### config.mk
export PLATFORM = ihp-sg13g2
export DESIGN_NAME = inst_loader
export DESIGN_NICKNAME = d
export VERILOG_FILES = /design/src/rtl/inst_loader.sv
export SDC_FILE = /design/constraint.sdc
export NUM_CORES = 1
export LEC_CHECK = 0
export ABC_AREA = 1
export BUFFER_PORTS_ARGS = -buffer_cell sg13g2_buf_2
export CAP_MARGIN = 15
export CORE_ASPECT_RATIO = 1.4
export CORE_MARGIN = 22
export CORE_UTILIZATION = 63
export DETAILED_ROUTE_END_ITERATION = 10
export PLACE_DENSITY = 0.94
export SYNTH_ARGS = -nofsm -noshare
export SYNTH_HDL_FRONTEND = slang
export SYNTH_SLANG_ARGS = --single-unit
### constraint.sdc
create_clock -name clk -period 4.1 [get_ports clk]
set_input_delay 0.82 -clock clk [delete_from_list [all_inputs] [get_ports clk]]
set_output_delay 0.82 -clock clk [all_outputs]
set_load 0.1 [all_outputs]
### src/rtl/inst_loader.sv
// Boot loader: assembles a length-prefixed little-endian byte stream into instruction words,
// writes them 1 cycle after each word's last byte, holds the core in reset until the image is in.
module inst_loader #(
  parameter int ADDR_WIDTH = 10
) (
  input  logic                  clk,
  input  logic                  rst,
  input  logic                  start_i,
  input  logic                  byte_valid_i,
  input  logic [7:0]            byte_data_i,
  output logic                  byte_ready_o,
  output logic                  inst_we_o,
  output logic [ADDR_WIDTH-1:0] inst_waddr_o,
  output logic [31:0]           inst_wdata_o,
  output logic                  core_rst_o,
  output logic                  done_o,
  output logic                  err_o,
  output logic [31:0]           checksum_o
);

  typedef enum logic [1:0] {S_LEN, S_DATA, S_FLUSH, S_DONE} state_t;

  localparam logic [32:0] DEPTH = 33'd1 << ADDR_WIDTH;

  state_t      state, state_nxt;
  logic [1:0]  byte_cnt;
  logic [31:0] word_cnt;
  logic [31:0] len_q;
  logic [31:0] shift_q;
  logic [31:0] word_asm;
  logic        xfer;
  logic        last_byte;
  logic        last_word;
  logic        fits;

  // Bytes enter at the top so the first byte of a word ends up in bits 7:0.
  assign word_asm  = {byte_data_i, shift_q[31:8]};
  assign xfer      = byte_valid_i && byte_ready_o;
  assign last_byte = xfer && (byte_cnt == 2'd3);
  assign last_word = (word_cnt + 32'd1) == len_q;
  assign fits      = {1'b0, word_cnt} < DEPTH;

  always_ff @(posedge clk or negedge rst) begin
    if (!rst) state <= S_LEN;
    else      state <= state_nxt;
  end

  always_comb begin
    state_nxt = state;
    if (start_i) begin
      state_nxt = S_LEN;
    end else begin
      case (state)
        S_LEN:   if (last_byte) state_nxt = (word_asm == 32'd0) ? S_DONE : S_DATA;
        S_DATA:  if (last_byte && last_word) state_nxt = S_FLUSH;
        S_FLUSH: state_nxt = S_DONE;
        default: state_nxt = S_DONE;
      endcase
    end
  end

  always_comb begin
    byte_ready_o = (state == S_LEN) || (state == S_DATA);
    core_rst_o   = (state != S_DONE);
    done_o       = (state == S_DONE);
  end

  always_ff @(posedge clk or negedge rst) begin
    if (!rst) begin
      byte_cnt     <= 2'd0;
      word_cnt     <= 32'd0;
      len_q        <= 32'd0;
      shift_q      <= 32'd0;
      inst_we_o    <= 1'b0;
      inst_waddr_o <= '0;
      inst_wdata_o <= 32'd0;
      err_o        <= 1'b0;
      checksum_o   <= 32'd0;
    end else begin
      inst_we_o <= 1'b0;
      if (start_i) begin
        byte_cnt   <= 2'd0;
        word_cnt   <= 32'd0;
        err_o      <= 1'b0;
        checksum_o <= 32'd0;
      end else if (xfer) begin
        byte_cnt <= byte_cnt + 2'd1;
        shift_q  <= word_asm;
        if (last_byte && state == S_LEN) begin
          len_q    <= word_asm;
          word_cnt <= 32'd0;
        end
        if (last_byte && state == S_DATA) begin
          inst_wdata_o <= word_asm;
          inst_waddr_o <= word_cnt[ADDR_WIDTH-1:0];
          // Words past the end of memory are still checksummed but never written.
          inst_we_o    <= fits;
          if (!fits) err_o <= 1'b1;
          checksum_o   <= checksum_o ^ word_asm;
          word_cnt     <= word_cnt + 32'd1;
        end
      end
    end
  end

endmodule

; Yosys cells after proc, flatten, opt, wreduce, memory -nomap -nowiden
; Cells that the tools add are included.
; W data, S select, Z words.
[totals]
ff_bits = 176
output_inout_bits = 79
input_bits = 12
[classes]
n_eq_ne = 8
n_addsub = 2
mux = 21
reduce_logical = 18
n_bitwise = 2
order_cmp = 1
[ops]
columns = op, n
row1 = $mux W32, 7
row2 = $add A32 B1 Y32 const B, 1
row3 = $eq A32 B32 Y1, 1
row4 = $logic_not A32 Y1, 1
row5 = $lt A32 B11 Y1 const B, 1
row6 = $xor A32 B32 Y32, 1
row7 = $mux W2, 6
row8 = $reduce_and A3 Y1, 3
row9 = $reduce_and A2 Y1, 4
row10 = $mux W1, 7
row11 = $ne A3 B3 Y1 const B, 2
row12 = $logic_and A1 B1 Y1, 5
row13 = $eq A2 B2 Y1 const B, 2
row14 = $ne A2 B2 Y1 const B, 2
row15 = $pmux W2 S2, 1
row16 = $reduce_bool A2 Y1, 2
row17 = $reduce_bool A3 Y1, 1
row18 = $add A2 B1 Y2 const B, 1
row19 = $eq A2 B1 Y1 const B, 1
row20 = $logic_not A2 Y1, 1
row21 = $logic_or A1 B1 Y1, 1
row22 = $not A1 Y1, 1

; Logic depth before layout (Yosys ltp)
; Gate-level depths: netlist of the first run.
[depth]
ltp_word = 9
mapped_depth = 26

; Worst setup path before layout of the first run
; Ideal clock, no wire load.
[synth_timing]
kind = input to register
from = input port byte_valid_i
to = register state[0]
arrival_ns = 2.414
required_time_ns = 3.980
setup_ns = 0.120
path_stages = 25
slack_ns = 1.566
cell_sequence = inv_1 nor2_1 nand2_1 nor2_1 nand3_1 nor2_1 nand2_1 nor2_1 nand2_1 nor2_1 nand2_1 nor2_1 nand2_1 nor2_1 nand3_1 nor2_1 nand3_1 nor3_1 nand3_1 nor3_1 nand3_1 nor3_2 nand3_1 nand2_1 nand2_2
[synth_between]
elab_chain_cells = 5
elab_cells_between_ends = 6
[synth_rtl]
columns = item, line
row1 = from (decl), 9  ; input logic byte_valid_i,
row2 = $logic_and A1 B1 Y1 *, 38  ; assign xfer = byte_valid_i && byte_ready_o;
row3 = $logic_and A1 B1 Y1 *, 39  ; assign last_byte = xfer && (byte_cnt == 2'd3);
row4 = $logic_and A1 B1 Y1, 55  ; S_DATA: if (last_byte && last_word) state_nxt = S_FLUSH;
row5 = $ne A3 B3 Y1 (no source line), -
row6 = $reduce_and A2 Y1 (no source line) *, -
row7 = to (signal assigned), 45  ; else state <= state_nxt;
row8 = to (decl), 25  ; state_t state, state_nxt;
; Every way passes the cells marked *; elsewhere a longest branch is shown, timed or not.
; A chain may end at the register's enable or synchronous reset.

; Final worst setup path of the first run
[layout_timing]
from = input port byte_valid_i
to = register state[1]
; The elaborated chain is that of the path after synthesis.

==> metrics.txt, run 1 <==
Post-synth top flop=sg13g2_dfrbpq_1; Max Cap Violations=0; Area Growth Syn to Fin=18.0%; number of standard cells after synthesis=about 870; Num Clock Sinks=approximately 170; total number of vias=between 7000 and 8000; cell at the slowest stage of the critical path=sg13g2_nand2_1; setup clock skew after layout=0.00902 ns; CP most frequent cell=sg13g2_nor2_1; clock edge transition at the registers on the reported setup and hold paths=approximately 0.03 ns; residual DRC count=0; clock latency at the later pin of the worst-skew pair=0.37 ns; cell accounting for the most synthesized area=sg13g2_dfrbpq_1; largest buffer count on any clock path=3; total inserted antenna cells=0; Final TNS setup=0 ns; max-fanout violation count=1; # placed instances=999; library cell with the highest instance count after synthesis=sg13g2_nand2_1; detail-routed net length per standard cell=between 30 and 40 um; initial standard-cell utilization of the core=0.646; die width=171 um; fraction of power consumed by combinational cells=0.079; maximum level of the CTS H-tree=5; power share of the clock group=0.377; Fillers=between 800 and 900; endpoint class of the critical path=flop; DR vias/cell=7.18; path type of the worst min-delay path=reg -> reg; area share of the largest cell type after synthesis=0.576; weighted congestion reported at the end of routability-driven placement=0.543; transition at the pin with the smallest max-transition slack=~0.32 ns; Final Max Tran Viols=0; cell-internal power=0.00364 W; final WL=approximately 34000 um; Die Ht=222 um; synthesized net count=between 800 and 900; I/O pin cnt=approximately 90; initial antenna violation count=0; data required time of the critical path=about 4.3 ns; RSZ-0062 raised after global routing=false; count of antenna-violating nets left after detailed routing=0; number of buffers inserted by post-CTS setup repair=0; global-route congestion overflow total=0; worst rel slew slack=0.871; Lkg Pwr=roughly 470 nW; total power after layout=roughly 0.0045 W; summed instance area of the synthesized netlist=around 14000 sq um; clock root buffer=sg13g2_buf_8; Detailed Place HPWL=roughly 22000 um; Worst VDD drop=~7.3 mV; number of cells in the finished layout apart from fillers=roughly 1100; share of post-route cells with drive strength above 1=0.153; area of the die=between 30000 and 40000 sq um; longest individual stage delay on the worst path=~0.22 ns; maximum fanout along the worst path=4; Fin Hold WS=~0.29 ns; clock tree from TritonCTS=done; kind of start point of the critical path=primary input; Seq/Total Area, Yosys=0.576; number of global-route vias before repair=7190; failing checks=max-fanout violations; maximum number of pins on one net before global-route repair=17; NetSw=roughly 0.00090 W; top post-synthesis cells by area=sg13g2_dfrbpq_1 58%, sg13g2_nand2_1 10%, sg13g2_o21ai_1 7.7%, sg13g2_a21oi_1 3.2%, sg13g2_inv_1 3.1%; core area=22100 sq um; number of stages on the worst hold path=2; fraction of power spent switching nets=0.199; status=finished, violations left; FF-to-FF path depth=16; sequential share of power=0.544; Cell Rows=46; number of clock buffers inserted by TritonCTS=49; hold bufs inserted after CTS=0; synth cell count leaders=202 x sg13g2_nand2_1, 168 x sg13g2_dfrbpq_1, 122 x sg13g2_o21ai_1; Hold Crit Start=inst_wdata_o[26]; shortest clock period the worst path allows after layout=between 3 and 4 ns; # Taps=0; Port Buf Inserts=90; iteration count of the initial detailed-routing pass=5; global-route wire length before repair=~52000 um; Critical Path Start=byte_valid_i; # resized after CTS=0; initial drt markers=880; total count of hold-check failures in the final report=0; setup violation total in the final timing report=0; All-Layer GR Usage=0.122; Setup CP Type=in -> reg; count of state elements after synthesis=168; Power Dens Cells=approximately 270 nW/um^2; Max Clock Freq=about 310 MHz; mean post-synth cell area=16.4 sq um; final net count=roughly 1100; launch instance of the worst register-to-register path=word_cnt[0]; yosys synthesis warning count=1; number of distinct library cell variants in the gate-level netlist after synthesis=25; arrival time reported for the critical path endpoint=3.47 ns; final critical-path share of the clock period=0.791
==> state kept, by name, summed over array words and instances, names as in the netlist <==
signal	cells
word_cnt	32
byte_cnt	2
inst_waddr_o	10
inst_we_o	1
len_q	32
inst_wdata_o	32
err_o	1
checksum_o	32
state	2
shift_q	24
==> layer usage <==
| layer | vias up | GRT usage | wire length [um] |
|---|---|---|---|
| Metal1 | 3390 | - | - |
| Metal2 | 3569 | 0.328 | 16400 |
| Metal3 | 610 | 0.165 | 13200 |
| Metal4 | 13 | 0.0171 | 4280 |
| Metal5 | - | 0 | 70 |
==> stage by stage <==
step | instance area (sq um) | setup slack, ns | utilization
6_report | 16900 | 0.859 | 0.763
5_1_grt | 16900 | 0.673 | 0.763
4_1_cts | 16900 | 0.968 | 0.763
3_5_place_dp | 15300 | 0.995 | 0.693
3_3_place_gp | 15300 | 1.10 | 0.693
2_1_floorplan | 14300 | 1.57 | -
==> cells in the final DEF (no fill, tap or decap), types with 25 or more instances in the layout <==
| master | count |
|---|---|
| sg13g2_a21oi_1 | 50 |
| sg13g2_and3_1 | 25 |
| sg13g2_buf_1 | 80 |
| sg13g2_buf_2 | 90 |
| sg13g2_buf_8 | 33 |
| sg13g2_dfrbpq_1 | 168 |
| sg13g2_inv_1 | 89 |
| sg13g2_nand2_1 | 202 |
| sg13g2_nand3_1 | 26 |
| sg13g2_nor2_1 | 33 |
| sg13g2_nor3_1 | 32 |
| sg13g2_o21ai_1 | 122 |
==> path summary, 6_finish.rpt <==
kind	end	slack (ns)
worst max register to register	state[1]	0.89
worst min-delay path	inst_wdata_o[26]	0.29
worst max-delay path	state[1]	0.86
max in group asynchronous	inst_wdata_o[29]	2.31
worst min register to register	inst_wdata_o[26]	0.29
min in group asynchronous	shift_q[28]	0.66
==> area by class of cell <==
cell class                 instances  area, sq um  area share
inverter                          82          448      0.0266
timing repair buffer             170         1400      0.0828
sequential                       168         8230       0.488
clock buffer                      49         1500      0.0892
clock inverter                     8         43.5     0.00258
multi-input combinational        579         5240       0.311
==> logic make-up after synthesis <==
group                  Yosys count  synth area share
AND/OR/NAND/NOR                377             0.227
flip-flops                     168             0.576
XOR/XNOR                        27            0.0274
AO/OA/AOI/OAI                  173             0.110
buffers and inverters          124            0.0570
multiplexers                     2           0.00254
==> critical path, delay by kind of cell <==
kind | cells | cell delay, ns
AOI/OAI and AO/OA | 1 | 0.14
buffers and inverters | 2 | 0.11
and+or+nand+nor | 22 | 2.39
==> power groups by stage <==
stage                     Clock [W]  Combinational, W  Sequential (W)
after detailed placement          0          0.000340         0.00248
after floorplan                   0          0.000129         0.00256
after global routing        0.00178          0.000384         0.00248
after global placement            0          0.000326         0.00247
final                       0.00171          0.000359         0.00247
after CTS                   0.00171          0.000356         0.00247
Note: power is estimated with default switching activity, not from simulation.
==> run 2: changes to the inputs <==
==> config.mk (replaced) <==
export PLATFORM = ihp-sg13g2
export DESIGN_NAME = inst_loader
export DESIGN_NICKNAME = d
export VERILOG_FILES = /design/src/rtl/inst_loader.sv
export SDC_FILE = /design/constraint.sdc
export NUM_CORES = 1
export LEC_CHECK = 0
export ABC_AREA = 0
export BUFFER_PORTS_ARGS = -buffer_cell sg13g2_buf_2
export CAP_MARGIN = 15
export CORE_ASPECT_RATIO = 1.4
export CORE_MARGIN = 22
export CORE_UTILIZATION = 59
export DETAILED_ROUTE_END_ITERATION = 10
export PLACE_DENSITY = 0.88
export SYNTH_ARGS = -nofsm -noshare
export SYNTH_HDL_FRONTEND = slang
export SYNTH_SLANG_ARGS = --single-unit
==> constraint.sdc (replaced) <==
create_clock -name clk -period 3.15 [get_ports clk]
set_input_delay 0.63 -clock clk [delete_from_list [all_inputs] [get_ports clk]]
set_output_delay 0.63 -clock clk [all_outputs]
set_load 0.1 [all_outputs]
==> metrics.txt, run 2 <==
maximum number of pins on one net before global-route repair=17; initial standard-cell utilization of the core=0.605; number of distinct library cell variants in the gate-level netlist after synthesis=33; area of the die=between 40000 and 50000 sq um; Final Max Tran Viols=0; DR vias/cell=7.11; Port Buf Inserts=90; Final TNS setup=0 ns; most used cells in the layout excluding fill and tap cells=168 x sg13g2_dfrbpq_1, 97 x sg13g2_mux2_1, 93 x sg13g2_buf_2; max-fanout violation count=1; sequential share of power=0.557; Metal4 wire len=about 2900 um; final net count=around 950; data required time of the critical path=~3.4 ns; shortest clock period the worst path allows after layout=~2.3 ns; fraction of power consumed by combinational cells=0.061; count of antenna-violating nets left after detailed routing=0; area share of the largest cell type after synthesis=0.543; detail-routed net length per standard cell=34.1 um; RSZ-0062 raised after global routing=false; post-detailed-placement cell area=between 15000 and 20000 sq um; longest individual stage delay on the worst path=0.35 ns; family of cells with the greatest summed delay on the critical path=simple AND/OR/NAND/NOR gates; Die Ht=around 230 um; multiplexer fraction of the synthesized cell area=0.117; largest buffer count on any clock path=3; total count of hold-check failures in the final report=0; Seq/Total Area, Yosys=0.543; weighted congestion reported at the end of routability-driven placement=0.528; top post-synthesis cells by area=sg13g2_dfrbpq_1 54%, sg13g2_mux2_1 12%, sg13g2_xor2_1 4.3%, sg13g2_nand2_1 3.1%, sg13g2_o21ai_1 3.1%; most frequent standard cell in the layout excluding fill and tap cells=sg13g2_dfrbpq_1; Lkg Pwr=between 600 and 700 nW; initial antenna violation count=0; final critical-path share of the clock period=0.718; fraction of the mapped netlist area in simple logic gates=0.158; fin util=0.694; Metal3 Use GR=0.140; kind of start point of the critical path=flop; yosys synthesis warning count=1; iteration count of the initial detailed-routing pass=4; failing checks=max-fanout violations; # Taps=0; Detailed Place HPWL=21300 um; cell-internal power=about 0.0048 W; mean post-synth cell area=slightly below 20 sq um; total routed wire length on the Metal2 layer=roughly 17000 um; count of state elements after synthesis=approximately 170; residual DRC count=0; clock root buffer=sg13g2_buf_8; buffers and inverters on the worst path=1; Setup CP Type=reg -> reg; number of cells in the finished layout apart from fillers=between 900 and 1000; Worst VDD drop=4.82 mV; dominant combinational cell family by area after synthesis=simple AND/OR/NAND/NOR gates; most used routing layer in global routing=Metal2; hold bufs inserted after CTS=0; Max Clock Freq=~440 MHz; maximum fanout along the worst path=8; clock tree from TritonCTS=done; cell accounting for the most synthesized area=sg13g2_dfrbpq_1; synthesized net count=slightly below 800; status=finished, violations left; complex-gate fraction of the synthesized area=0.0609; # placed instances=884; transition at the pin with the smallest max-transition slack=0.422 ns; summed instance area of the synthesized netlist=~15000 sq um; Power Dens Cells=~340 nW/um^2; Area Growth Syn to Fin=14.7%; Num Clock Sinks=~170; synth cell count leaders=168 x sg13g2_dfrbpq_1, 97 x sg13g2_mux2_1, 64 x sg13g2_nand2_1; fraction of power spent switching nets=0.180; global routing Metal4 resource utilization=0.00993; arrival time reported for the critical path endpoint=2.51 ns; number of clock buffers inserted by TritonCTS=49; number of buffers inserted by post-CTS setup repair=0; initial drt markers=about 630; NetSw=roughly 0.0011 W; Max Cap Violations=0; core area=roughly 25000 sq um; final design area excluding fillers=17400 sq um; setup clock skew after layout=about 0.0091 ns; global-route wire length before repair=roughly 49000 um; All-Layer GR Usage=0.104; endpoint class of the critical path=flop; post-synthesis xor/xnor area fraction=0.0661; clock edge transition at the registers on the reported setup and hold paths=roughly 0.030 ns; Post-synth top flop=sg13g2_dfrbpq_1; routed length on Metal3=12400 um; library cell with the highest instance count after synthesis=sg13g2_dfrbpq_1; Cell Rows=between 40 and 50; number of standard cells after synthesis=779; cell at the slowest stage of the critical path=sg13g2_nor4_2; cell breakdown of the critical path=nand3_1, nor4_2, buf_1, nand4_1, xnor2_1, nor4_2, nand3_1, or4_1, a21oi_2; final WL=~32000 um; # resized after CTS=0; global-route congestion overflow total=0; I/O pin cnt=91; die width=roughly 180 um; path type of the worst min-delay path=reg -> reg; total number of vias=6690; GR Layer Usage Metal2=0.280; power share of the clock group=0.382; setup violation total in the final timing report=0; number of global-route vias before repair=about 6500; clock latency at the later pin of the worst-skew pair=roughly 0.37 ns; worst rel slew slack=0.832; share of post-route cells with drive strength above 1=0.156; maximum level of the CTS H-tree=5; total inserted antenna cells=0
run 2: worst reg2reg max path, stage delays in order, from the launching register on:
cell and delay [ns]:
sg13g2_dfrbpq_1 0.27, sg13g2_nand3_1 0.24, sg13g2_nor4_2 0.35, sg13g2_buf_1 0.23, sg13g2_nand4_1 0.19, sg13g2_xnor2_1 0.15, sg13g2_nor4_2 0.20, sg13g2_nand3_1 0.13
sg13g2_or4_1 0.28, sg13g2_a21oi_2 0.08
run 2: final timing paths:
kind,from,end,slack (ns),cells past startpoint
hold / removal,inst_waddr_o[4],inst_waddr_o[4],0.28,2
setup reg to reg,word_cnt[2],state[1],0.89,9
min in group asynchronous,rst,inst_wdata_o[22],0.61,2
setup / recovery,word_cnt[2],state[1],0.89,9
max in group asynchronous,rst,checksum_o[7],1.78,5
hold reg to reg,inst_waddr_o[4],inst_waddr_o[4],0.28,2
run 2: stage by stage:
step / worst slack (ns) / power (W) / hold slack (ns)
4_1_cts: 0.903 / 0.00584 / 0.288
5_1_grt: 0.696 / 0.00598 / 0.307
3_5_place_dp: 0.840 / 0.00360 / 0.280
3_3_place_gp: 0.895 / 0.00359 / 0.279
2_1_floorplan: 1.23 / 0.00345 / 0.293
6_report: 0.888 / 0.00585 / 0.283
run 2: power groups by stage:
stage	clock network, W	registers [W]	logic (W)
after CTS	0.00223	0.00325	0.000352
after detailed placement	0	0.00327	0.000334
after floorplan	0	0.00321	0.000236
after global routing	0.00233	0.00327	0.000384
after global placement	0	0.00326	0.000323
final	0.00223	0.00326	0.000356
run 2: area by class of cell:
cell class              instances  area, sq um
clock buffers                  49         1500
repair buffers                170         1400
multi-input cells             527         6110
flip-flops and latches        168         8230
clock inverters                 8         43.5
inverters                      19          103
fillers                       990         7680
run 2: kinds of logic after synthesis:
| kind of cell | Yosys count |
|---|---|
| AO/OA/AOI/OAI | 95 |
| XOR/XNOR | 69 |
| buffers and inverters | 84 |
| flip-flops | 168 |
| multiplexers | 98 |
| AND/OR/NAND/NOR | 265 |
run 2: layer usage:
metal	part of all wire	vias to the layer above
Metal2	0.52	3191
Metal5	0.00066	-
Metal4	0.090	7
Metal3	0.39	343
Metal1	-	3149
==> run 3: changes to the inputs <==
--- a/config.mk
+++ b/config.mk
@@ -10,9 +10,9 @@
 export CAP_MARGIN = 15
 export CORE_ASPECT_RATIO = 1.4
 export CORE_MARGIN = 22
-export CORE_UTILIZATION = 59
+export CORE_UTILIZATION = 53
 export DETAILED_ROUTE_END_ITERATION = 10
-export PLACE_DENSITY = 0.88
+export PLACE_DENSITY = 0.84
 export SYNTH_ARGS = -nofsm -noshare
 export SYNTH_HDL_FRONTEND = slang
 export SYNTH_SLANG_ARGS = --single-unit
==> constraint.sdc (replaced) <==
create_clock -name clk -period 2 [get_ports clk]
set_input_delay 0.4 -clock clk [delete_from_list [all_inputs] [get_ports clk]]
set_output_delay 0.4 -clock clk [all_outputs]
set_load 0.1 [all_outputs]
==> metrics.txt, run 3 (synthesis results as in run 2) <==
initial drt markers=~540; shortest clock period the worst path allows after layout=around 1.8 ns; Max Clock Freq=roughly 540 MHz; Max Cap Violations=0; maximum number of pins on one net before global-route repair=17; core area=about 28000 sq um; initial antenna violation count=0; setup violation total in the final timing report=0; Detailed Place HPWL=22500 um; Final Max Tran Viols=0; Cell Rows=52; status=finished, violations left; # Taps=0; post-detailed-placement cell area=between 15000 and 20000 sq um; total inserted antenna cells=0; Num Clock Sinks=between 150 and 200; fin util=0.630; number of global-route vias before repair=6458; hold bufs inserted after CTS=0; final net count=976; worst rel slew slack=0.863; cell breakdown of the critical path=nand3_1, nor4_2, buf_2, buf_1, nand4_1, and4_1, nor4_2, nand3_1, or4_1, and2_1; initial standard-cell utilization of the core=0.541; clock edge transition at the registers on the reported setup and hold paths=roughly 0.03 ns; final design area excluding fillers=17600 sq um; max-fanout violation count=1; maximum level of the CTS H-tree=5; longest individual stage delay on the worst path=0.25 ns; count of antenna-violating nets left after detailed routing=0; number of clock buffers inserted by TritonCTS=about 50; Final TNS setup=0 ns; maximum fanout along the worst path=7; clock root buffer=sg13g2_buf_8; kind of start point of the critical path=flop; DR vias/cell=approximately 6.8; most frequent standard cell in the layout excluding fill and tap cells=sg13g2_dfrbpq_1; total count of hold-check failures in the final report=0; weighted congestion reported at the end of routability-driven placement=~0.52; share of post-route cells with drive strength above 1=0.161; detail-routed net length per standard cell=roughly 31 um; Area Growth Syn to Fin=16.4%; data required time of the critical path=roughly 2.3 ns; area of the die=between 40000 and 50000 sq um; # placed instances=between 900 and 1000; All-Layer GR Usage=0.0919; transition at the pin with the smallest max-transition slack=0.344 ns; RSZ-0062 raised after global routing=false; residual DRC count=0; cell at the slowest stage of the critical path=sg13g2_dfrbpq_1; Metal4 wire len=2280 um; clock tree from TritonCTS=done; routed length on Metal3=12000 um; Lkg Pwr=786 nW; final critical-path share of the clock period=0.918; Port Buf Inserts=90; Die Ht=roughly 240 um; number of cells in the finished layout apart from fillers=970; total number of vias=6556; total routed wire length on the Metal2 layer=16200 um; global-route congestion overflow total=0; die width=between 150 and 200 um; Setup CP Type=reg -> reg; arrival time reported for the critical path endpoint=2.09 ns; Worst VDD drop=around 6.2 mV; I/O pin cnt=91; most used cells in the layout excluding fill and tap cells=167 x sg13g2_dfrbpq_1, 98 x sg13g2_buf_2, 98 x sg13g2_buf_1; Power Dens Cells=approximately 520 nW/um^2; path type of the worst min-delay path=in -> reg; setup clock skew after layout=0.00664 ns; final WL=around 30000 um; endpoint class of the critical path=flop; largest buffer count on any clock path=3; clock latency at the later pin of the worst-skew pair=0.37 ns; global-route wire length before repair=46600 um; failing checks=max-fanout violations; Fin Hold WS=roughly 0.24 ns; iteration count of the initial detailed-routing pass=5
## run 3: changes by cell type in the layout (fill, tap and decap cells not counted), sizes merged
cell / delta
buf: +29
## run 3: worst max-delay path, delay by kind of cell (launching register included)
kind / cells / cell delay, ns
flops: 1 / 0.25
simple gates: 8 / 1.15
buf+inv: 2 / 0.31
## run 3: layout make-up
type,instances,area (sq um)
sequential,168,8230
clock inverter,8,43.5
fill,1271,10400
timing repair buffer,199,1650
inverter,19,103
clock buffer,49,1500
multi-input combinational,527,6110
## run 3: power by group
group / internal, W / switching [W]
clock: 0.00238 / 0.00110
combinational: 0.000283 / 0.000262
sequential: 0.00489 / 0.000228
## run 3: metal layers
| layer | track usage | part of all wire | vias up |
|---|---|---|---|
| Metal4 | 0.00950 | 0.075 | 7 |
| Metal3 | 0.126 | 0.39 | 296 |
| Metal2 | 0.247 | 0.53 | 3048 |
| Metal5 | 0 | 0.0012 | - |
| Metal1 | - | - | 3205 |
## run 3: worst paths after layout
check / startpoint / endpoint / slack, ns / cells past startpoint
setup / recovery: word_cnt[5] / state[0] / 0.16 / 10
hold / removal: byte_data_i[3] / len_q[27] / 0.24 / 3
setup reg to reg: word_cnt[5] / state[0] / 0.16 / 10
hold reg to reg: inst_waddr_o[4] / inst_waddr_o[4] / 0.30 / 2
max in group asynchronous: rst / checksum_o[5] / 1.10 / 4
min in group asynchronous: rst / inst_waddr_o[2] / 0.30 / 1
## run 3: metrics by stage
stage | total power [W] | setup WS (ns)
floorplan | 0.00543 | 0.308
global placement | 0.00566 | 0.190
detailed placement | 0.00569 | 0.173
CTS | 0.00916 | 0.125
global route | 0.00939 | 0.00368
finish | 0.00915 | 0.165
## run 3: repair_timing
item | in CTS | in global routing
setup buffers | 0 | 3
hold endpoints to repair | 0 | 0
gates resized for setup | 0 | 1
endpoints found under the setup margin | 0 | 2
